The PDK used here is IHP SG13G2 with a modified .lib file: the timing, capacitance and power values were changed, while the .lef, .gds and wire RC files are unchanged. All results below are for the modified .lib, and differ from what the original PDK gives.

--- config.mk ---
export PLATFORM = ihp-sg13g2
export DESIGN_NAME = op_sequencer_flat
export DESIGN_NICKNAME = d
export VERILOG_FILES = /design/src/rtl/op_sequencer_if.sv /design/src/rtl/op_sequencer.sv /design/src/flat_wrapper.sv
export SDC_FILE = /design/constraint.sdc
export NUM_CORES = 1
export LEC_CHECK = 0
export BUFFER_PORTS_ARGS = -buffer_cell sg13g2_buf_2
export CAP_MARGIN = 10
export CORE_MARGIN = 20
export CORE_UTILIZATION = 53
export CTS_CLUSTER_SIZE = 6
export DETAILED_ROUTE_END_ITERATION = 16
export LIB_FILES = /design/modified/sg13g2_stdcell_typ_1p20V_25C.lib
export PLACE_DENSITY = 0.88
export SETUP_SLACK_MARGIN = 0.5
export SYNTH_ARGS = -nofsm -noshare
export SYNTH_HDL_FRONTEND = slang
export SYNTH_SLANG_ARGS = --single-unit
--- constraint.sdc ---
create_clock -name clk -period 1.15 [get_ports clk]
set_clock_uncertainty 0.1 [all_clocks]
set_input_delay 0.115 -clock clk [delete_from_list [all_inputs] [get_ports clk]]
set_output_delay 0.115 -clock clk [all_outputs]
set_load 0.005 [all_outputs]
--- src/rtl/op_sequencer_if.sv ---
// -----------------------------------------------------------------------------
// op_sequencer_if
// Command channel into the op_sequencer: one command per valid/ready handshake.
//   cmd_valid     master -> slave  command present
//   cmd_ready     slave  -> master sequencer can accept a command
//   cmd_op        master -> slave  00 MWRITE, 01 LOAD, 10 STORE, 11 ALU
//   cmd_a/b/d     master -> slave  source A, source B, destination selects
//   cmd_alu_ctrl  master -> slave  ALU function code (ALU only)
//   cmd_data      master -> slave  write word (MWRITE only)
// -----------------------------------------------------------------------------
interface op_sequencer_if #(
   parameter int ADDR_W = 8,
   parameter int DATA_W = 32
);
   logic              cmd_valid;
   logic              cmd_ready;
   logic [1:0]        cmd_op;
   logic [ADDR_W-1:0] cmd_a;
   logic [ADDR_W-1:0] cmd_b;
   logic [ADDR_W-1:0] cmd_d;
   logic [3:0]        cmd_alu_ctrl;
   logic [DATA_W-1:0] cmd_data;

   modport master (
      output cmd_valid, cmd_op, cmd_a, cmd_b, cmd_d, cmd_alu_ctrl, cmd_data,
      input  cmd_ready
   );

   modport slave (
      input  cmd_valid, cmd_op, cmd_a, cmd_b, cmd_d, cmd_alu_ctrl, cmd_data,
      output cmd_ready
   );
endinterface

--- src/rtl/op_sequencer.sv ---
// -----------------------------------------------------------------------------
// op_sequencer
// Accepts one command at a time and expands it into per-cycle strobes for the
// datapath (memory external/register ports, register file, ALU). Latches the
// ALU zero flag on ALU commands and counts completed commands.
// Ports:
//   clk, rst            clock, synchronous active-high reset
//   cmd_if (slave)      command handshake and fields
//   alu_zero            zero output from the ALU, sampled at the end of ALU P2
//   data_in, read_address, write_address, wenable, renable
//                       memory external port
//   read_address_reg, write_address_reg, wenable_reg, renable_reg
//                       memory register-side port
//   reg1, reg2, address_mem, address_alu, address_to_mem,
//   wenable_mem, renable_mem, wenable_alu, renable_alu
//                       register-file selects and strobes
//   alu_ctrl            ALU function
//   busy, done          command in progress / one-cycle completion pulse
//   zero_flag, ops_done latched ALU zero / completed-command count (wraps)
// -----------------------------------------------------------------------------
module op_sequencer #(
   parameter int ADDR_W = 8,
   parameter int DATA_W = 32,
   parameter int CNT_W  = 16
) (
   input  logic              clk,
   input  logic              rst,
   op_sequencer_if.slave     cmd_if,
   input  logic              alu_zero,
   output logic [DATA_W-1:0] data_in,
   output logic [ADDR_W-1:0] read_address,
   output logic [ADDR_W-1:0] write_address,
   output logic              wenable,
   output logic              renable,
   output logic [ADDR_W-1:0] read_address_reg,
   output logic [ADDR_W-1:0] write_address_reg,
   output logic              wenable_reg,
   output logic              renable_reg,
   output logic [ADDR_W-1:0] reg1,
   output logic [ADDR_W-1:0] reg2,
   output logic [ADDR_W-1:0] address_mem,
   output logic [ADDR_W-1:0] address_alu,
   output logic [ADDR_W-1:0] address_to_mem,
   output logic              wenable_mem,
   output logic              renable_mem,
   output logic              wenable_alu,
   output logic              renable_alu,
   output logic [3:0]        alu_ctrl,
   output logic              busy,
   output logic              done,
   output logic              zero_flag,
   output logic [CNT_W-1:0]  ops_done
);

   typedef enum logic [1:0] {S_IDLE, S_P1, S_P2} state_t;
   typedef enum logic [1:0] {OP_MWRITE = 2'b00, OP_LOAD = 2'b01,
                             OP_STORE  = 2'b10, OP_ALU  = 2'b11} op_t;

   // Every output is a register; the whole set lives in one struct so the
   // output logic can start from "hold everything" and override per phase.
   typedef struct packed {
      logic [DATA_W-1:0] data_in;
      logic [ADDR_W-1:0] read_address;
      logic [ADDR_W-1:0] write_address;
      logic [ADDR_W-1:0] read_address_reg;
      logic [ADDR_W-1:0] write_address_reg;
      logic [ADDR_W-1:0] reg1;
      logic [ADDR_W-1:0] reg2;
      logic [ADDR_W-1:0] address_mem;
      logic [ADDR_W-1:0] address_alu;
      logic [ADDR_W-1:0] address_to_mem;
      logic              wenable;
      logic              renable;
      logic              wenable_reg;
      logic              renable_reg;
      logic              wenable_mem;
      logic              renable_mem;
      logic              wenable_alu;
      logic              renable_alu;
      logic [3:0]        alu_ctrl;
      logic              cmd_ready;
      logic              busy;
      logic              done;
      logic              zero_flag;
      logic [CNT_W-1:0]  ops_done;
   } out_t;

   state_t            r_state;
   state_t            w_next_state;
   op_t               r_op;
   logic [ADDR_W-1:0] r_d;
   out_t              r_out;
   out_t              w_out;
   logic              w_accept;

   // cmd_ready is registered and only high in IDLE, so a held cmd_valid can
   // only be taken once per IDLE cycle.
   assign w_accept = cmd_if.cmd_valid && r_out.cmd_ready;

   // State register
   always_ff @(posedge clk) begin
      // NOTE: sequential state uses non-blocking assignments so every register
      // samples the pre-edge values, independent of process ordering.
      if (rst) r_state <= S_IDLE;
      else     r_state <= w_next_state;
   end

   // Next-state logic
   always_comb begin
      // NOTE: default assignment first so no path leaves the signal unassigned
      // (an unassigned path would infer a latch).
      w_next_state = r_state;
      case (r_state)
         S_IDLE:  if (w_accept) w_next_state = S_P1;
         S_P1:    w_next_state = (r_op == OP_MWRITE) ? S_IDLE : S_P2;
         S_P2:    w_next_state = S_IDLE;
         default: w_next_state = S_IDLE;
      endcase
   end

   // Output logic: computes the value every output register takes at the next
   // edge. P1 values come straight from the command fields at accept time, so
   // a, b, alu_ctrl and data are effectively captured in the output registers
   // themselves; only op and d need a separate copy for the P2 phase.
   always_comb begin
      w_out             = r_out;
      w_out.wenable     = 1'b0;
      w_out.renable     = 1'b0;
      w_out.wenable_reg = 1'b0;
      w_out.renable_reg = 1'b0;
      w_out.wenable_mem = 1'b0;
      w_out.renable_mem = 1'b0;
      w_out.wenable_alu = 1'b0;
      w_out.renable_alu = 1'b0;
      w_out.done        = 1'b0;
      w_out.cmd_ready   = (w_next_state == S_IDLE);
      w_out.busy        = (w_next_state != S_IDLE);

      case (r_state)
         S_IDLE: begin
            if (w_accept) begin
               case (op_t'(cmd_if.cmd_op))
                  OP_MWRITE: begin
                     w_out.wenable       = 1'b1;
                     w_out.write_address = cmd_if.cmd_d;
                     w_out.data_in       = cmd_if.cmd_data;
                  end
                  OP_LOAD: begin
                     w_out.renable_reg      = 1'b1;
                     w_out.read_address_reg = cmd_if.cmd_a;
                  end
                  OP_STORE: begin
                     w_out.renable_mem    = 1'b1;
                     w_out.address_to_mem = cmd_if.cmd_a;
                  end
                  OP_ALU: begin
                     w_out.renable_alu = 1'b1;
                     w_out.reg1        = cmd_if.cmd_a;
                     w_out.reg2        = cmd_if.cmd_b;
                     w_out.alu_ctrl    = cmd_if.cmd_alu_ctrl;
                  end
               endcase
            end
         end
         S_P1: begin
            case (r_op)
               OP_LOAD: begin
                  w_out.wenable_mem = 1'b1;
                  w_out.address_mem = r_d;
               end
               OP_STORE: begin
                  w_out.wenable_reg       = 1'b1;
                  w_out.write_address_reg = r_d;
               end
               OP_ALU: begin
                  // reg1/reg2/alu_ctrl keep their P1 values through the hold
                  w_out.wenable_alu = 1'b1;
                  w_out.address_alu = r_d;
               end
               default: ; // MWRITE has no second phase
            endcase
         end
         S_P2: begin
            if (r_op == OP_ALU) w_out.zero_flag = alu_zero;
         end
         default: ;
      endcase

      // Completion lands in the IDLE cycle that follows the last phase.
      if (r_state != S_IDLE && w_next_state == S_IDLE) begin
         w_out.done     = 1'b1;
         w_out.ops_done = r_out.ops_done + CNT_W'(1);
      end
   end

   // Output and command-capture registers
   always_ff @(posedge clk) begin
      // NOTE: synchronous reset clears every output register, including the
      // held addresses and data, so the datapath sees a clean zero state.
      if (rst) begin
         r_out <= '0;
         r_op  <= OP_MWRITE;
         r_d   <= '0;
      end else begin
         r_out <= w_out;
         if (w_accept) begin
            r_op <= op_t'(cmd_if.cmd_op);
            r_d  <= cmd_if.cmd_d;
         end
      end
   end

   assign cmd_if.cmd_ready  = r_out.cmd_ready;
   assign data_in           = r_out.data_in;
   assign read_address      = r_out.read_address;
   assign write_address     = r_out.write_address;
   assign wenable           = r_out.wenable;
   assign renable           = r_out.renable;
   assign read_address_reg  = r_out.read_address_reg;
   assign write_address_reg = r_out.write_address_reg;
   assign wenable_reg       = r_out.wenable_reg;
   assign renable_reg       = r_out.renable_reg;
   assign reg1              = r_out.reg1;
   assign reg2              = r_out.reg2;
   assign address_mem       = r_out.address_mem;
   assign address_alu       = r_out.address_alu;
   assign address_to_mem    = r_out.address_to_mem;
   assign wenable_mem       = r_out.wenable_mem;
   assign renable_mem       = r_out.renable_mem;
   assign wenable_alu       = r_out.wenable_alu;
   assign renable_alu       = r_out.renable_alu;
   assign alu_ctrl          = r_out.alu_ctrl;
   assign busy              = r_out.busy;
   assign done              = r_out.done;
   assign zero_flag         = r_out.zero_flag;
   assign ops_done          = r_out.ops_done;

endmodule

--- src/flat_wrapper.sv ---
// flat-port wrapper written by rule: the top's interface ports become plain ports
module op_sequencer_flat 
#(
   parameter int ADDR_W = 8,
   parameter int DATA_W = 32,
   parameter int CNT_W  = 16
)
  (clk, rst, alu_zero, data_in, read_address, write_address, wenable, renable, read_address_reg, write_address_reg, wenable_reg, renable_reg, reg1, reg2, address_mem, address_alu, address_to_mem, wenable_mem, renable_mem, wenable_alu, renable_alu, alu_ctrl, busy, done, zero_flag, ops_done, cmd_if_cmd_valid, cmd_if_cmd_op, cmd_if_cmd_a, cmd_if_cmd_b, cmd_if_cmd_d, cmd_if_cmd_alu_ctrl, cmd_if_cmd_data, cmd_if_cmd_ready);
  op_sequencer_if #(.ADDR_W(ADDR_W), .DATA_W(DATA_W)) cmd_if_i ();
  input  logic clk;
  input  logic rst;
  input  logic alu_zero;
  output logic [DATA_W-1:0] data_in;
  output logic [ADDR_W-1:0] read_address;
  output logic [ADDR_W-1:0] write_address;
  output logic wenable;
  output logic renable;
  output logic [ADDR_W-1:0] read_address_reg;
  output logic [ADDR_W-1:0] write_address_reg;
  output logic wenable_reg;
  output logic renable_reg;
  output logic [ADDR_W-1:0] reg1;
  output logic [ADDR_W-1:0] reg2;
  output logic [ADDR_W-1:0] address_mem;
  output logic [ADDR_W-1:0] address_alu;
  output logic [ADDR_W-1:0] address_to_mem;
  output logic wenable_mem;
  output logic renable_mem;
  output logic wenable_alu;
  output logic renable_alu;
  output logic [3:0] alu_ctrl;
  output logic busy;
  output logic done;
  output logic zero_flag;
  output logic [CNT_W-1:0] ops_done;
  input wire logic [$bits(cmd_if_i.cmd_valid)-1:0] cmd_if_cmd_valid;
  input wire logic [$bits(cmd_if_i.cmd_op)-1:0] cmd_if_cmd_op;
  input wire logic [$bits(cmd_if_i.cmd_a)-1:0] cmd_if_cmd_a;
  input wire logic [$bits(cmd_if_i.cmd_b)-1:0] cmd_if_cmd_b;
  input wire logic [$bits(cmd_if_i.cmd_d)-1:0] cmd_if_cmd_d;
  input wire logic [$bits(cmd_if_i.cmd_alu_ctrl)-1:0] cmd_if_cmd_alu_ctrl;
  input wire logic [$bits(cmd_if_i.cmd_data)-1:0] cmd_if_cmd_data;
  output wire logic [$bits(cmd_if_i.cmd_ready)-1:0] cmd_if_cmd_ready;
  assign cmd_if_i.cmd_valid = cmd_if_cmd_valid;
  assign cmd_if_i.cmd_op = cmd_if_cmd_op;
  assign cmd_if_i.cmd_a = cmd_if_cmd_a;
  assign cmd_if_i.cmd_b = cmd_if_cmd_b;
  assign cmd_if_i.cmd_d = cmd_if_cmd_d;
  assign cmd_if_i.cmd_alu_ctrl = cmd_if_cmd_alu_ctrl;
  assign cmd_if_i.cmd_data = cmd_if_cmd_data;
  assign cmd_if_cmd_ready = cmd_if_i.cmd_ready;
  op_sequencer #(.ADDR_W(ADDR_W), .DATA_W(DATA_W), .CNT_W(CNT_W)) u_core (.clk(clk), .rst(rst), .cmd_if(cmd_if_i), .alu_zero(alu_zero), .data_in(data_in), .read_address(read_address), .write_address(write_address), .wenable(wenable), .renable(renable), .read_address_reg(read_address_reg), .write_address_reg(write_address_reg), .wenable_reg(wenable_reg), .renable_reg(renable_reg), .reg1(reg1), .reg2(reg2), .address_mem(address_mem), .address_alu(address_alu), .address_to_mem(address_to_mem), .wenable_mem(wenable_mem), .renable_mem(renable_mem), .wenable_alu(wenable_alu), .renable_alu(renable_alu), .alu_ctrl(alu_ctrl), .busy(busy), .done(done), .zero_flag(zero_flag), .ops_done(ops_done));
endmodule
--- ihp-sg13g2_excerpts/config.mk ---
# Some lines of ihp-sg13g2/config.mk
# The design's config.mk overrides what is set with ?=.
export DONT_USE_CELLS += \
sg13g2_lgcp_1 \
sg13g2_sighold \
sg13g2_slgcp_1 \
sg13g2_dfrbp_2
export MIN_ROUTING_LAYER    ?= Metal2
export MAX_ROUTING_LAYER    ?= Metal5
--- ihp-sg13g2_excerpts/tech.lef ---
# Some lines of ihp-sg13g2/lef/sg13g2_tech.lef
LAYER Metal2
  TYPE ROUTING ;
  DIRECTION VERTICAL ;
  PITCH 0.48 ;
  WIDTH 0.20 ;
END Metal2
LAYER Metal3
  TYPE ROUTING ;
  DIRECTION HORIZONTAL ;
  PITCH 0.42 ;
  WIDTH 0.20 ;
END Metal3
LAYER Metal4
  TYPE ROUTING ;
  DIRECTION VERTICAL ;
  PITCH 0.48 ;
  WIDTH 0.20 ;
END Metal4
LAYER Metal5
  TYPE ROUTING ;
  DIRECTION HORIZONTAL ;
  PITCH 0.42 ;
  WIDTH 0.20 ;
END Metal5
# Some lines of ihp-sg13g2/lef/sg13g2_stdcell.lef
SITE CoreSite
  CLASS CORE ;
  SIZE 0.48 BY 3.78 ;
END CoreSite
--- ihp-sg13g2_excerpts/setRC.tcl ---
# Some lines of ihp-sg13g2/setRC.tcl
# kohm/um and pF/um, for estimates until the routed wires are extracted.
set_layer_rc -layer Metal2 -resistance 2.53519E-03 -capacitance 1.69121E-04
set_layer_rc -layer Metal3 -resistance 1.54329E-03 -capacitance 1.82832E-04
set_layer_rc -layer Metal4 -resistance 6.31424E-04 -capacitance 1.66454E-04
set_layer_rc -layer Metal5 -resistance 6.84051E-04 -capacitance 8.57431E-05
set_wire_rc -signal -resistance 2.07259E-03 -capacitance 1.73072E-04
set_wire_rc -clock -resistance 2.48603E-03 -capacitance 1.44812E-04
--- ihp-sg13g2_excerpts/modified/cells.lib ---
/* modified .lib (not the original values) */
/* An excerpt, not the whole library; the values are the modified ones that the flow read. Cells:
   for some kinds of gate, the type with the most total area after synthesis of run 1. It also
   covers part of the worst setup path after synthesis of run 1. Some of that path's arcs have their
   delay table, with only the index points near the path's slews and loads. Where several tables fit
   an arc's edges, the slowest sets its delay; tables that set no delay on this path are left out.
   Further tables are examples, with their first few index points only. Other cells, attributes and
   tables are omitted. */
/* /design/modified/sg13g2_stdcell_typ_1p20V_25C.lib (modified) */
library (sg13g2_stdcell_typ_1p20V_25C) {
  delay_model : table_lookup;
  capacitive_load_unit (1,pf);
  leakage_power_unit : "1pW";
  time_unit : "1ns";
  voltage_unit : "1V";
  input_threshold_pct_fall : 50;
  input_threshold_pct_rise : 50;
  nom_voltage : 1.2;
  output_threshold_pct_fall : 50;
  output_threshold_pct_rise : 50;
  slew_lower_threshold_pct_fall : 20;
  slew_lower_threshold_pct_rise : 20;
  slew_upper_threshold_pct_fall : 80;
  slew_upper_threshold_pct_rise : 80;
  power_lut_template (POWER_7x7ds1) {
    variable_1 : input_transition_time;
    variable_2 : total_output_net_capacitance;
  }
  lu_table_template (TIMING_DELAY_7x7ds1) {
    variable_1 : input_net_transition;
    variable_2 : total_output_net_capacitance;
  }
  power_lut_template (passive_POWER_7x1ds1) {
    variable_1 : input_transition_time;
  }
  cell (sg13g2_a21oi_1) {
    area : 9.072;
    cell_leakage_power : 100.74;
    pin (Y) {
      direction : "output";
      function : "!((A1*A2)+B1)";
      max_capacitance : 0.3;
      timing () {
        related_pin : "A1";
        timing_sense : negative_unate;
        timing_type : combinational;
        cell_rise (TIMING_DELAY_7x7ds1) {
          index_1 ("0.0186, 0.0966, 0.174");
          index_2 ("0.001, 0.0234");
          values ( \
            "0.0440956, 0.167981", \
            "0.0682889, 0.198492", \
            "0.0815324, 0.224145" \
          );
        }
      }
      internal_power () {
        related_pin : "B1";
        rise_power (POWER_7x7ds1) {
          index_1 ("0.0186, 0.0966");
          index_2 ("0.001, 0.0234, 0.039");
          values ( \
            "0.00224888, 0.00269757, 0.00265618", \
            "0.00218927, 0.00244801, 0.00249617" \
          );
        }
      }
    }
    pin (A1) {
      direction : "input";
      capacitance : 0.00217002;
    }
    pin (A2) {
      direction : "input";
      capacitance : 0.00219563;
    }
    pin (B1) {
      direction : "input";
      capacitance : 0.00207237;
    }
  }
  cell (sg13g2_and4_1) {
    area : 14.5152;
    cell_leakage_power : 104.817;
    pin (X) {
      direction : "output";
      function : "(A*B*C*D)";
      max_capacitance : 0.3;
      timing () {
        related_pin : "D";
        timing_sense : positive_unate;
        timing_type : combinational;
        cell_rise (TIMING_DELAY_7x7ds1) {
          index_1 ("0.0186, 0.0966");
          index_2 ("0.001, 0.0234");
          values ( \
            "0.0977683, 0.15576", \
            "0.117333, 0.175594" \
          );
        }
      }
    }
    pin (A) {
      direction : "input";
      capacitance : 0.00184842;
    }
    pin (B) {
      direction : "input";
      capacitance : 0.00194672;
    }
    pin (C) {
      direction : "input";
      capacitance : 0.00194313;
    }
    pin (D) {
      direction : "input";
      capacitance : 0.00194934;
    }
  }
  cell (sg13g2_buf_1) {
    area : 7.2576;
    cell_leakage_power : 60.6744;
    pin (X) {
      direction : "output";
      function : "A";
      max_capacitance : 0.3;
    }
    pin (A) {
      direction : "input";
      capacitance : 0.00174281;
    }
  }
  cell (sg13g2_buf_2) {
    area : 9.072;
    pin (X) {
      direction : "output";
      function : "A";
      max_capacitance : 0.6;
      timing () {
        related_pin : "A";
        timing_sense : positive_unate;
        timing_type : combinational;
        cell_fall (TIMING_DELAY_7x7ds1) {
          index_1 ("0.0186, 0.0966");
          index_2 ("0.001, 0.0468");
          values ( \
            "0.0482277, 0.0968287", \
            "0.0768897, 0.126518" \
          );
        }
      }
    }
    pin (A) {
      direction : "input";
      capacitance : 0.00201683;
    }
  }
  cell (sg13g2_dfrbpq_1) {
    area : 48.9888;
    cell_leakage_power : 418.623;
    pin (Q) {
      direction : "output";
      function : "IQ";
      max_capacitance : 0.3;
      timing () {
        related_pin : "CLK";
        timing_sense : non_unate;
        timing_type : rising_edge;
        cell_rise (TIMING_DELAY_7x7ds1) {
          index_1 ("0.0186, 0.0966");
          index_2 ("0.001, 0.0234, 0.039");
          values ( \
            "0.0969134, 0.137365, 0.164221", \
            "0.120207, 0.161015, 0.187943" \
          );
        }
      }
    }
    pin (CLK) {
      direction : "input";
      capacitance : 0.00202187;
      internal_power () {
        rise_power (passive_POWER_7x1ds1) {
          index_1 ("0.0186, 0.0966");
          values ( \
            "0.00894791, 0.00863501" \
          );
        }
      }
    }
    pin (D) {
      direction : "input";
      capacitance : 0.00103632;
    }
    pin (RESET_B) {
      direction : "input";
      capacitance : 0.00371326;
    }
    ff (IQ,IQN) {
      clear : "RESET_B'";
      clocked_on : "CLK";
      next_state : "D";
    }
  }
  cell (sg13g2_inv_1) {
    area : 5.4432;
    cell_leakage_power : 47.2524;
    pin (Y) {
      direction : "output";
      function : "!(A)";
      max_capacitance : 0.3;
      timing () {
        related_pin : "A";
        timing_sense : negative_unate;
        timing_type : combinational;
        cell_rise (TIMING_DELAY_7x7ds1) {
          index_1 ("0.0186, 0.0966, 0.174");
          index_2 ("0.001, 0.0234");
          values ( \
            "0.0127501, 0.0526361", \
            "0.0246967, 0.078975", \
            "0.0306648, 0.0998386" \
          );
        }
      }
    }
    pin (A) {
      direction : "input";
      capacitance : 0.00232263;
    }
  }
  cell (sg13g2_mux2_1) {
    area : 18.144;
    cell_leakage_power : 261.119;
    pin (X) {
      direction : "output";
      function : "(!S*A0)+(S*A1)";
      max_capacitance : 0.3;
      timing () {
        related_pin : "S";
        timing_sense : negative_unate;
        timing_type : combinational;
        when : "(A0 * !A1)";
        cell_fall (TIMING_DELAY_7x7ds1) {
          index_1 ("0.0966, 0.174");
          index_2 ("0.001, 0.0234, 0.039");
          values ( \
            "0.161672, 0.223717, 0.257791", \
            "0.18167, 0.243604, 0.277818" \
          );
        }
      }
    }
    pin (A0) {
      direction : "input";
      capacitance : 0.00258591;
    }
    pin (A1) {
      direction : "input";
      capacitance : 0.00268269;
    }
    pin (S) {
      direction : "input";
      capacitance : 0.00469679;
    }
  }
  cell (sg13g2_nand2_1) {
    area : 7.2576;
    cell_leakage_power : 49.5598;
    pin (Y) {
      direction : "output";
      function : "!(A*B)";
      max_capacitance : 0.3;
      internal_power () {
        related_pin : "B";
        rise_power (POWER_7x7ds1) {
          index_1 ("0.0186, 0.0966");
          index_2 ("0.001, 0.0234");
          values ( \
            "0.0022826, 0.00245524", \
            "0.00210409, 0.00229595" \
          );
        }
      }
    }
    pin (A) {
      direction : "input";
      capacitance : 0.00225103;
    }
    pin (B) {
      direction : "input";
      capacitance : 0.00232293;
    }
  }
  cell (sg13g2_nand4_1) {
    area : 10.8864;
    pin (Y) {
      direction : "output";
      function : "!(A*B*C*D)";
      max_capacitance : 0.3;
      timing () {
        related_pin : "D";
        timing_sense : negative_unate;
        timing_type : combinational;
        cell_fall (TIMING_DELAY_7x7ds1) {
          index_1 ("0.0186, 0.0966, 0.174");
          index_2 ("0.001, 0.0234");
          values ( \
            "0.0472851, 0.148707", \
            "0.0620126, 0.165291", \
            "0.072105, 0.178659" \
          );
        }
      }
    }
    pin (A) {
      direction : "input";
      capacitance : 0.0022394;
    }
    pin (B) {
      direction : "input";
      capacitance : 0.00234807;
    }
    pin (C) {
      direction : "input";
      capacitance : 0.00236267;
    }
    pin (D) {
      direction : "input";
      capacitance : 0.00233949;
    }
  }
  cell (sg13g2_nor2_1) {
    area : 7.2576;
    cell_leakage_power : 96.1913;
    pin (Y) {
      direction : "output";
      function : "!(A+B)";
      max_capacitance : 0.3;
    }
    pin (A) {
      direction : "input";
      capacitance : 0.00301027;
    }
    pin (B) {
      direction : "input";
      capacitance : 0.00288987;
    }
  }
  cell (sg13g2_nor4_1) {
    area : 10.8864;
    pin (Y) {
      direction : "output";
      function : "!(A+B+C+D)";
      max_capacitance : 0.3;
      timing () {
        related_pin : "B";
        timing_sense : negative_unate;
        timing_type : combinational;
        cell_rise (TIMING_DELAY_7x7ds1) {
          index_1 ("0.0186, 0.0966");
          index_2 ("0.001, 0.0234");
          values ( \
            "0.0998757, 0.340034", \
            "0.122431, 0.363696" \
          );
        }
      }
    }
    pin (A) {
      direction : "input";
      capacitance : 0.00295688;
    }
    pin (B) {
      direction : "input";
      capacitance : 0.00297297;
    }
    pin (C) {
      direction : "input";
      capacitance : 0.00294261;
    }
    pin (D) {
      direction : "input";
      capacitance : 0.00280426;
    }
  }
  cell (sg13g2_o21ai_1) {
    area : 9.072;
    cell_leakage_power : 101.312;
    pin (Y) {
      direction : "output";
      function : "!((A1+A2)*B1)";
      max_capacitance : 0.3;
      timing () {
        related_pin : "A1";
        timing_sense : negative_unate;
        timing_type : combinational;
        cell_rise (TIMING_DELAY_7x7ds1) {
          index_1 ("0.0186, 0.0966");
          index_2 ("0.001, 0.0234");
          values ( \
            "0.0487943, 0.163248", \
            "0.0696043, 0.186903" \
          );
        }
      }
    }
    pin (A1) {
      direction : "input";
      capacitance : 0.00310183;
    }
    pin (A2) {
      direction : "input";
      capacitance : 0.00307335;
    }
    pin (B1) {
      direction : "input";
      capacitance : 0.00295286;
    }
  }
  cell (sg13g2_or3_1) {
    area : 12.7008;
    cell_leakage_power : 98.7576;
    pin (X) {
      direction : "output";
      function : "(A+B+C)";
      max_capacitance : 0.3;
      timing () {
        related_pin : "A";
        timing_sense : positive_unate;
        timing_type : combinational;
        cell_rise (TIMING_DELAY_7x7ds1) {
          index_1 ("0.0186, 0.0966");
          index_2 ("0.001, 0.0234");
          values ( \
            "0.0477717, 0.0978258", \
            "0.0780271, 0.128373" \
          );
        }
      }
    }
    pin (A) {
      direction : "input";
      capacitance : 0.00264611;
    }
    pin (B) {
      direction : "input";
      capacitance : 0.00257818;
    }
    pin (C) {
      direction : "input";
      capacitance : 0.00245114;
    }
  }
  cell (sg13g2_tiehi) {
    area : 7.2576;
    cell_leakage_power : 35.4203;
    pin (L_HI) {
      direction : "output";
      function : "1";
    }
  }
  cell (sg13g2_xnor2_1) {
    area : 14.5152;
    cell_leakage_power : 206.453;
    pin (Y) {
      direction : "output";
      function : "!(A^B)";
      max_capacitance : 0.3;
      timing () {
        related_pin : "A";
        timing_sense : non_unate;
        timing_type : combinational;
        cell_rise (TIMING_DELAY_7x7ds1) {
          index_1 ("0.0186, 0.0966, 0.174");
          index_2 ("0.001, 0.0234");
          values ( \
            "0.0484125, 0.165909", \
            "0.0729246, 0.194539", \
            "0.088152, 0.219267" \
          );
        }
      }
    }
    pin (A) {
      direction : "input";
      capacitance : 0.00590288;
    }
    pin (B) {
      direction : "input";
      capacitance : 0.00534273;
    }
  }
}
Results with the modified .lib:
======== Use of the excerpt's cells after synthesis of run 1 ========
instances and area
  cell              count  area of all instances (µm²)
  dfrbpq_1          139    6809.4
  nand2_1           188    1364.4
  a21oi_1           78     707.6
  buf_1             45     326.6
  mux2_1            10     181.4
  nor2_1            21     152.4
  or3_1             6      76.2
  nand4_1           6      65.3
  o21ai_1           6      54.4
  inv_1             8      43.5
  nor4_1            4      43.5
  buf_2             4      36.3
  and4_1            2      29.0
  xnor2_1           1      14.5
  tiehi             1      7.3
  other types (15)  129    1680.1
  all cells         648    11592.2

======== Worst setup path after synthesis of run 1, arc by arc ========
No wires, ideal clock.
launch
  kind .................................... register -> register
  launch clock arrival .................... 0.0000 ns
arcs
  cell      timing arc  edges         slew at the input (ns)  fanout  output load (pF)  arc delay (ns)
  dfrbpq_1  CLK -> Q    rise -> rise  0.0000                  5       0.0150            0.1167
  and4_1    D -> X      rise -> rise  0.0441                  3       0.0073            0.1204
  nand4_1   D -> Y      rise -> fall  0.0387                  1       0.0020            0.0556
  buf_2     A -> X      fall -> fall  0.0374                  10      0.0289            0.0849
  nor4_1    B -> Y      fall -> rise  0.0446                  1       0.0047            0.1476
  mux2_1    S -> X      rise -> fall  0.1282                  1       0.0010            0.1700
at the end point
  arrival time ............................ 0.6951 ns
  data required time ...................... 0.9752 ns
  path slack .............................. 0.2801 ns

Results with the modified .lib:
==> results of run 1 <==
-- cell usage after synthesis (2+ instances only) --
| library cell | n |
|---|---|
| a21oi_2 | 40 |
| and3_1 | 2 |
| nand2_2 | 40 |
| dfrbpq_1 | 139 |
| buf_8 | 9 |
| nor2b_1 | 10 |
| or3_1 | 6 |
| nor4_2 | 4 |
| a21oi_1 | 78 |
| and4_1 | 2 |
| nor3_1 | 7 |
| buf_2 | 4 |
| mux2_1 | 10 |
| buf_4 | 4 |
| o21ai_1 | 6 |
| buf_1 | 45 |
| nand4_1 | 6 |
| nand2_1 | 188 |
| nand3_1 | 6 |
| nor2_1 | 21 |
| inv_1 | 8 |
| nor4_1 | 4 |
| or2_1 | 2 |
-- cells by family after synthesis --
family / share of synthesized area, %
xor+xnor: 0.125
simple gates: 22.0
other cells: 0.125
mux: 1.57
compound gates: 11.6
buf+inv: 5.84
flops: 58.7
-- stage by stage --
stage | hold slack [ns] | utilization, %
2_1_floorplan | 0.0764 | -
3_3_place_gp | 0.0764 | 67.7
3_5_place_dp | 0.0790 | 67.7
4_1_cts | -0.0356 | 87.4
-- timing repair --
action,in CTS
hold buffers,63
endpoints found under the setup margin,164
setup buffers,50
pin swaps,63
hold endpoints to repair,89
gates resized for setup,202
cloned,0
==> impl_metrics.ini, run 1 <==
[place]
dpl.hpwl_um = 20300
placed_cell_area_um2 = 14300
dp_slack_ns = 0.152
numPortBuffers = 192
dp.cells = 990
routabilityCongestion = 0.577

[floorplanning]
die_w_um = 188
pin_count = 202
die_h_um = 188
rows = 38
initial_core_util_pct = 54.8

[logic_synthesis]
syn_avg_cell_area_um2 = 17.9
yosysSeqAreaShare_pct = 58.7
synth_area_leaders = dfrbpq_1, nand2_1, a21oi_1, a21oi_2, nand2_2
yosysTopAreaCellShare_pct = 58.7
yosysWarnings = 1
yosysUniqueCellTypes = 30
yosysTopAreaCell = dfrbpq_1
synth_seq_cells = 139
syn_inst = 648
synth_ff_type = dfrbpq_1
synth.cell_area_um2 = 11600

[outcome]
status = did not finish
firstError = [ERROR DPL-0038] Utilization greater than 100%, impossible to legalize
haltStage = 5_1_grt

[clock_network]
cts_buffers = 49
htree_levels = 5
clkSinkCount = 139
clock_path_buffers = 3
root_buffer = buf_8

[sta]
postGrtWorstEndpoint = u_core.ops_done[14]$_SDFFE_PP0P_/D
endpoint_type = register data pin

[global_routing]
grt_max_degree = 17
==> run 2, diff against run 1 <==
--- a/config.mk
+++ b/config.mk
@@ -8,12 +8,10 @@
 export BUFFER_PORTS_ARGS = -buffer_cell sg13g2_buf_2
 export CAP_MARGIN = 10
 export CORE_MARGIN = 20
-export CORE_UTILIZATION = 53
-export CTS_CLUSTER_SIZE = 6
+export CORE_UTILIZATION = 40
 export DETAILED_ROUTE_END_ITERATION = 16
 export LIB_FILES = /design/modified/sg13g2_stdcell_typ_1p20V_25C.lib
-export PLACE_DENSITY = 0.88
-export SETUP_SLACK_MARGIN = 0.5
+export PLACE_DENSITY_LB_ADDON = 0.15
 export SYNTH_ARGS = -nofsm -noshare
 export SYNTH_HDL_FRONTEND = slang
 export SYNTH_SLANG_ARGS = --single-unit
Results with the modified .lib:
==> run 2 against run 1 <==
The flow now finishes, with violations (fanout limit). Area after synthesis stayed put. Synthesized cell count unchanged.
==> impl_metrics.ini, run 2 <==
[floorplanning]
die_w_um = 210
pin_count = 202
initial_core_util_pct = 41.0
fp.dieArea_um2 = 44200
n_tap_cell = 0
rows = 44
core_um2 = 28300
die_h_um = 210

[place]
routabilityCongestion = 0.562
dpl.hpwl_um = 20300
placed_cell_area_um2 = 14300
dp_slack_ns = 0.154
numPortBuffers = 192

[routing]
first_iter_violations = 142
vias_per_cell = 4.83
drc = 0
wire_per_inst_um = 23.9
wl_metal4_um = 199
dr.pass1.iters = 4
wl_metal3_um = 12400
wl_metal2_um = 14200
vias = 5410
antenna_left = 0
wl_um = 26800

[sta]
fin_crit_sh_pct = 87.7
fmax_mhz = 991
relSlewSlack_pct = 88.9
drv_fanout = 1
setup_tns_ns = 0
slew_violations = 0
grt_setup_unrepaired = false
hold_viol = 0
worst-slew-pin-transition_ns = 0.279
setup_violations = 0
fin_crit_ns = 1.01
fin_ws_ns = 0.141
fin_hold_ws_ns = 0.0807

[global_routing]
grt_first_pass_wirelength_um = 41100
overflow = 0
grt_antenna_before_repair = 0
grt_max_degree = 17
track_usage_pct = 8.15
grt_pass1_vias = 5923

[clock_network]
root_buffer = buf_8
clock_path_buffers = 3
cts_tree = built
cts_resized = 0
htree_levels = 5
clock_latency_ns = 0.25
clkSinkCount = 139
cts.clk_slew.worst_paths_ns = 0.02
cts_buffers = 49

[logic_synthesis]
synth_compound_gate_area_share_pct = 11.6
synth_mux_area_share_pct = 1.57
synthSimpleGateAreaFrac_pct = 22.0
synth_area_leaders = dfrbpq_1, nand2_1, a21oi_1, a21oi_2, nand2_2
syn_avg_cell_area_um2 = 17.9
yosysUniqueCellTypes = 30
yosysSeqAreaShare_pct = 58.7
synth_seq_cells = 139
synth_ff_type = dfrbpq_1
synthXorXnorAreaFrac_pct = 0.125
synth_comb_area_leader = simple AND/OR/NAND/NOR gates
syn_inst = 648
yosysMostFrequentCell = nand2_1
yosysTopAreaCell = dfrbpq_1
yosysTopAreaCellShare_pct = 58.7
synthTopCellsByCount = nand2_1, dfrbpq_1, a21oi_1
yosysWarnings = 1
synth.cell_area_um2 = 11600

[pwr]
power_w = 0.0112
switching_share_pct = 15.5
p_clk_share_pct = 47.2
powerDensity_nw_per_um2 = 664
combPwrFrac_pct = 4.5
pwr-share-seq_pct = 48.2
p_int_w = 0.00950
leakagePower_nw = 517
peakVddDrop_mv = 6.13
p_sw_w = 0.00174

[worst_setup_path]
crit_fanout = 8
worst_ep_required_time_ns = 1.22
worstPathArrival_ns = 1.08
start_kind = primary input
path_class = primary input to flip-flop
crit_path_end_kind = flip-flop

[cells_and_area]
final_common_cell = buf_2
nFillCells = 1498
drive_gt1_share_pct = 30.6
nets = 1176
antenna_cells = 0
area_delta_synth_final_pct = 46.2
final_cell_mix = buf_2, nand2_1, dfrbpq_1, tiehi, a21oi_1
multiInputGateArea_um2 = 4090
largest_register_ffs = 32
ff_latch_area_um2 = 6810
stdcell_area_um2 = 16900

[flow_run]
cap_violations = 0

[hold_path]
hold_path.class = flip-flop to flip-flop

[outcome]
status = finished, violations left
violations = fanout limit
## run 2: layer usage
layer | up-vias | share of wire (%) | GRT usage (%)
Metal5 | - | 0 | 0
Metal4 | 0 | 0.74 | 0
Metal3 | 35 | 46 | 13.5
Metal2 | 2361 | 53 | 19.8
Metal1 | 3014 | - | -
## run 2: final cells by class
type / count / area share, %
clock buffer: 60 / 9.47
sequential: 139 / 40.2
inverter: 8 / 0.257
timing repair buffer: 327 / 19.6
multi-input combinational: 437 / 24.1
tie: 148 / 6.34
## run 2: path summary, 6_finish.rpt
check	endpoint	startpoint	slack (ns)	cells after the start
hold reg to reg	u_core.address_mem[0]	u_core.address_mem[0]	0.08	2
setup reg to reg	u_core.ops_done[10]	u_core.ops_done[3]	0.17	4
setup / recovery	u_core.data_in[25]	cmd_if_cmd_valid	0.14	8
hold / removal	u_core.address_mem[0]	u_core.address_mem[0]	0.08	2
## run 2: repair_timing
action	CTS	global route
endpoints found under the hold margin	93	0
hold buffers	65	0
setup buffers	0	0
## run 2: logic make-up after synthesis
| family | Yosys count |
|---|---|
| xor+xnor | 1 |
| simple gates | 302 |
| buf+inv | 70 |
| other cells | 2 |
| compound gates | 124 |
| mux | 10 |
| flops | 139 |
## run 2: power by group through the flow
stage,registers [W],logic [W],clock network [W]
2_1_floorplan,0.00545,0.000212,0
4_1_cts,0.00542,0.000499,0.00538
5_1_grt,0.00543,0.000570,0.00565
3_3_place_gp,0.00545,0.000372,0
3_5_place_dp,0.00546,0.000376,0
6_report,0.00542,0.000507,0.00531
## run 2: worst max-delay path: stages
cell,delay [ns]
dlygate4sd3_1,0.28
buf_2,0.06
nand2_1,0.09
nor4_2,0.14
buf_2,0.13
buf_1,0.18
nand2_2,0.05
a21oi_2,0.05
## run 2: per-stage QoR
step	std cells	utilization (%)
after floorplan	794	-
after global placement	994	50.5
after detailed placement	994	50.5
after CTS	1119	60.0
after global routing	1119	60.0
final	1119	60.0
Note: power is estimated with default switching activity, not from simulation.
==> run 3, diff against run 2 <==
--- a/config.mk
+++ b/config.mk
@@ -5,9 +5,10 @@
 export SDC_FILE = /design/constraint.sdc
 export NUM_CORES = 1
 export LEC_CHECK = 0
+export ABC_AREA = 1
 export BUFFER_PORTS_ARGS = -buffer_cell sg13g2_buf_2
 export CAP_MARGIN = 10
-export CORE_MARGIN = 20
+export CORE_MARGIN = 25
 export CORE_UTILIZATION = 40
 export DETAILED_ROUTE_END_ITERATION = 16
 export LIB_FILES = /design/modified/sg13g2_stdcell_typ_1p20V_25C.lib
Results with the modified .lib:
==> run 3 against run 2 <==
Critical path depth grew 1. Worst hold slack gained 0.010 ns. Area after synthesis grew 1.5%. The flow still finishes with violations (fanout limit). Flip-flop and latch count is the same. Maximum frequency shrank 7.4%. Die area grew 11%. Non-clock buffer count shrank 8. First-iteration DRC count grew 49%. Via count grew 4.0%. Combinational power grew 25%. Critical endpoint is now u_core.r_d[0]. Critical path type unchanged.
==> impl_metrics.ini, run 3 <==
[global_routing]
grt_first_pass_wirelength_um = 40400
grt_antenna_before_repair = 0
overflow = 0
grt_max_degree = 17
track_usage_pct = 7.39
grt_pass1_vias = 5814

[clock_network]
cts.clk_slew.worst_paths_ns = 0.02
cts_tree = built
clock_path_buffers = 3
clock_latency_ns = 0.25
root_buffer = buf_8
clkSinkCount = 139
postCtsSetupRepairBufs = 0
htree_levels = 5
cts_buffers = 49

[worst_setup_path]
critPathSlowestCell = dlygate4sd3_1
worst_ep_required_time_ns = 1.23
worstPathArrival_ns = 1.17
crit_chain = dlygate4sd3_1 -> buf_2 -> nand2_2 -> inv_4 -> nand2_1 -> dlygate4sd3_1 -> nand3_1 -> dlygate4sd3_1 -> inv_1
r2r_slack_ns = 0.16
start_kind = primary input
max_stage_delay_ns = 0.30
crit_fanout = 8
crit_top_cell = dlygate4sd3_1
path_class = primary input to flip-flop
crit_path_end_kind = flip-flop

[logic_synthesis]
yosysSeqAreaShare_pct = 57.9
yosysWarnings = 1
yosysTopAreaCell = dfrbpq_1
synthTopCellsByCount = inv_1, dfrbpq_1, nand2b_1
synth_seq_cells = 139
yosysTopAreaCellShare_pct = 57.9
synth_ff_type = dfrbpq_1
yosysUniqueCellTypes = 22
syn_inst = 755
synth.cell_area_um2 = 11800
yosysMostFrequentCell = inv_1
synth_area_leaders = dfrbpq_1, inv_1, nand2b_1, nand3_1, nand2_1
syn_avg_cell_area_um2 = 15.6

[sta]
fin_ws_ns = 0.0600
fin_crit_sh_pct = 94.8
hold_viol = 0
fin_crit_ns = 1.09
grt_setup_unrepaired = false
setup_tns_ns = 0
setup_violations = 0
relSlewSlack_pct = 93.5
drv_fanout = 1
slew_violations = 0
worst-slew-pin-transition_ns = 0.163
fmax_mhz = 917

[routing]
wire_per_inst_um = 22.1
dr.pass1.iters = 5
antenna_left = 0
wl_um = 27300
first_iter_violations = 211
drc = 0
vias_per_cell = 4.55
vias = 5625

[floorplanning]
rows = 44
core_um2 = 28400
initial_core_util_pct = 41.4
pin_count = 202
fp.dieArea_um2 = 49100
die_h_um = 221
n_tap_cell = 0
die_w_um = 221

[cells_and_area]
layoutNonFillerInstCount = 1236
final_common_cell = buf_2
stdcell_area_um2 = 17400
antenna_cells = 0
largest_register_ffs = 32
nFillCells = 1506
final_cell_mix = buf_2, inv_1, dfrbpq_1, tiehi, nand2b_1
drive_gt1_share_pct = 22.8
final_util_pct = 61.1
nets = 1293
area_delta_synth_final_pct = 47.5

[place]
dp.cells = 1108
placed_cell_area_um2 = 14600
dp_slack_ns = 0.189
routabilityCongestion = 0.563
dpl.hpwl_um = 20900
numPortBuffers = 192

[flow_run]
cap_violations = 0

[outcome]
violations = fanout limit
status = finished, violations left

[pwr]
powerDensity_nw_per_um2 = 654
peakVddDrop_mv = 15.0
leakagePower_nw = 511

[hold_path]
hold_path.class = flip-flop to flip-flop
==> run 3: per-layer routing <==
layer   up-vias  global-route usage [%]  part of all wire [%]  routed length (µm)
Metal1     3197                       -                     -                   -
Metal2     2380                    18.3                    54               14800
Metal3       48                    11.9                    45               12200
Metal4        0                   0.117                   1.2                 330
Metal5        -                       0                     0                   0
==> run 3: power breakdown <==
group	switching [W]	internal, W
registers	0.0000316	0.00544
logic	0.000287	0.000347
clock network	0.00140	0.00385
total	0.00171	0.00964
==> run 3: per-stage QoR <==
stage	total power (W)	hold slack (ns)
finish	0.0114	0.0907
global route	0.0118	0.103
CTS	0.0115	0.0921
detailed placement	0.00600	0.0872
global placement	0.00600	0.0863
floorplan	0.00578	0.0540
==> run 3: cell families (layout without fill, tap and decap cells) <==
kind of cell,count (synthesis),in the layout,synth area share [%]
DFF,139,139,57.9
other,2,148,0.123
AOI/OAI and AO/OA,99,99,8.90
and+or+nand+nor,280,280,20.8
buffers and inverters,235,570,12.3
==> run 3: path summary, 6_finish.rpt <==
kind | to | cells past startpoint | start
worst max-delay path | u_core.r_d[0] | 9 | cmd_if_cmd_valid
worst min-delay path | u_core.data_in[6] | 3 | u_core.data_in[6]
worst max register to register | u_core.r_d[0] | 7 | u_core.cmd_if.cmd_ready
worst min register to register | u_core.data_in[6] | 3 | u_core.data_in[6]
==> run 3: timing repair <==
| action | in CTS | in global routing |
|---|---|---|
| endpoints found under the hold margin | 92 | 0 |
| endpoints found under the setup margin | 0 | 1 |
| resized for setup | 0 | 1 |
| hold buffers | 68 | 0 |
==> run 3: layout make-up <==
class / count / area (µm²) / area share (%)
Clock buffer: 60 / 1600 / 9.24
Inverter: 191 / 1080 / 6.22
Multi-Input combinational cell: 379 / 3490 / 20.1
Sequential cell: 139 / 6810 / 39.2
Tie cell: 148 / 1070 / 6.19
Timing Repair Buffer: 319 / 3290 / 19.0
==> run 3: critical path: cells and delay by family <==
family                 cells  cell delay (ns)
buffers and inverters      6             0.97
and+or+nand+nor            3             0.08
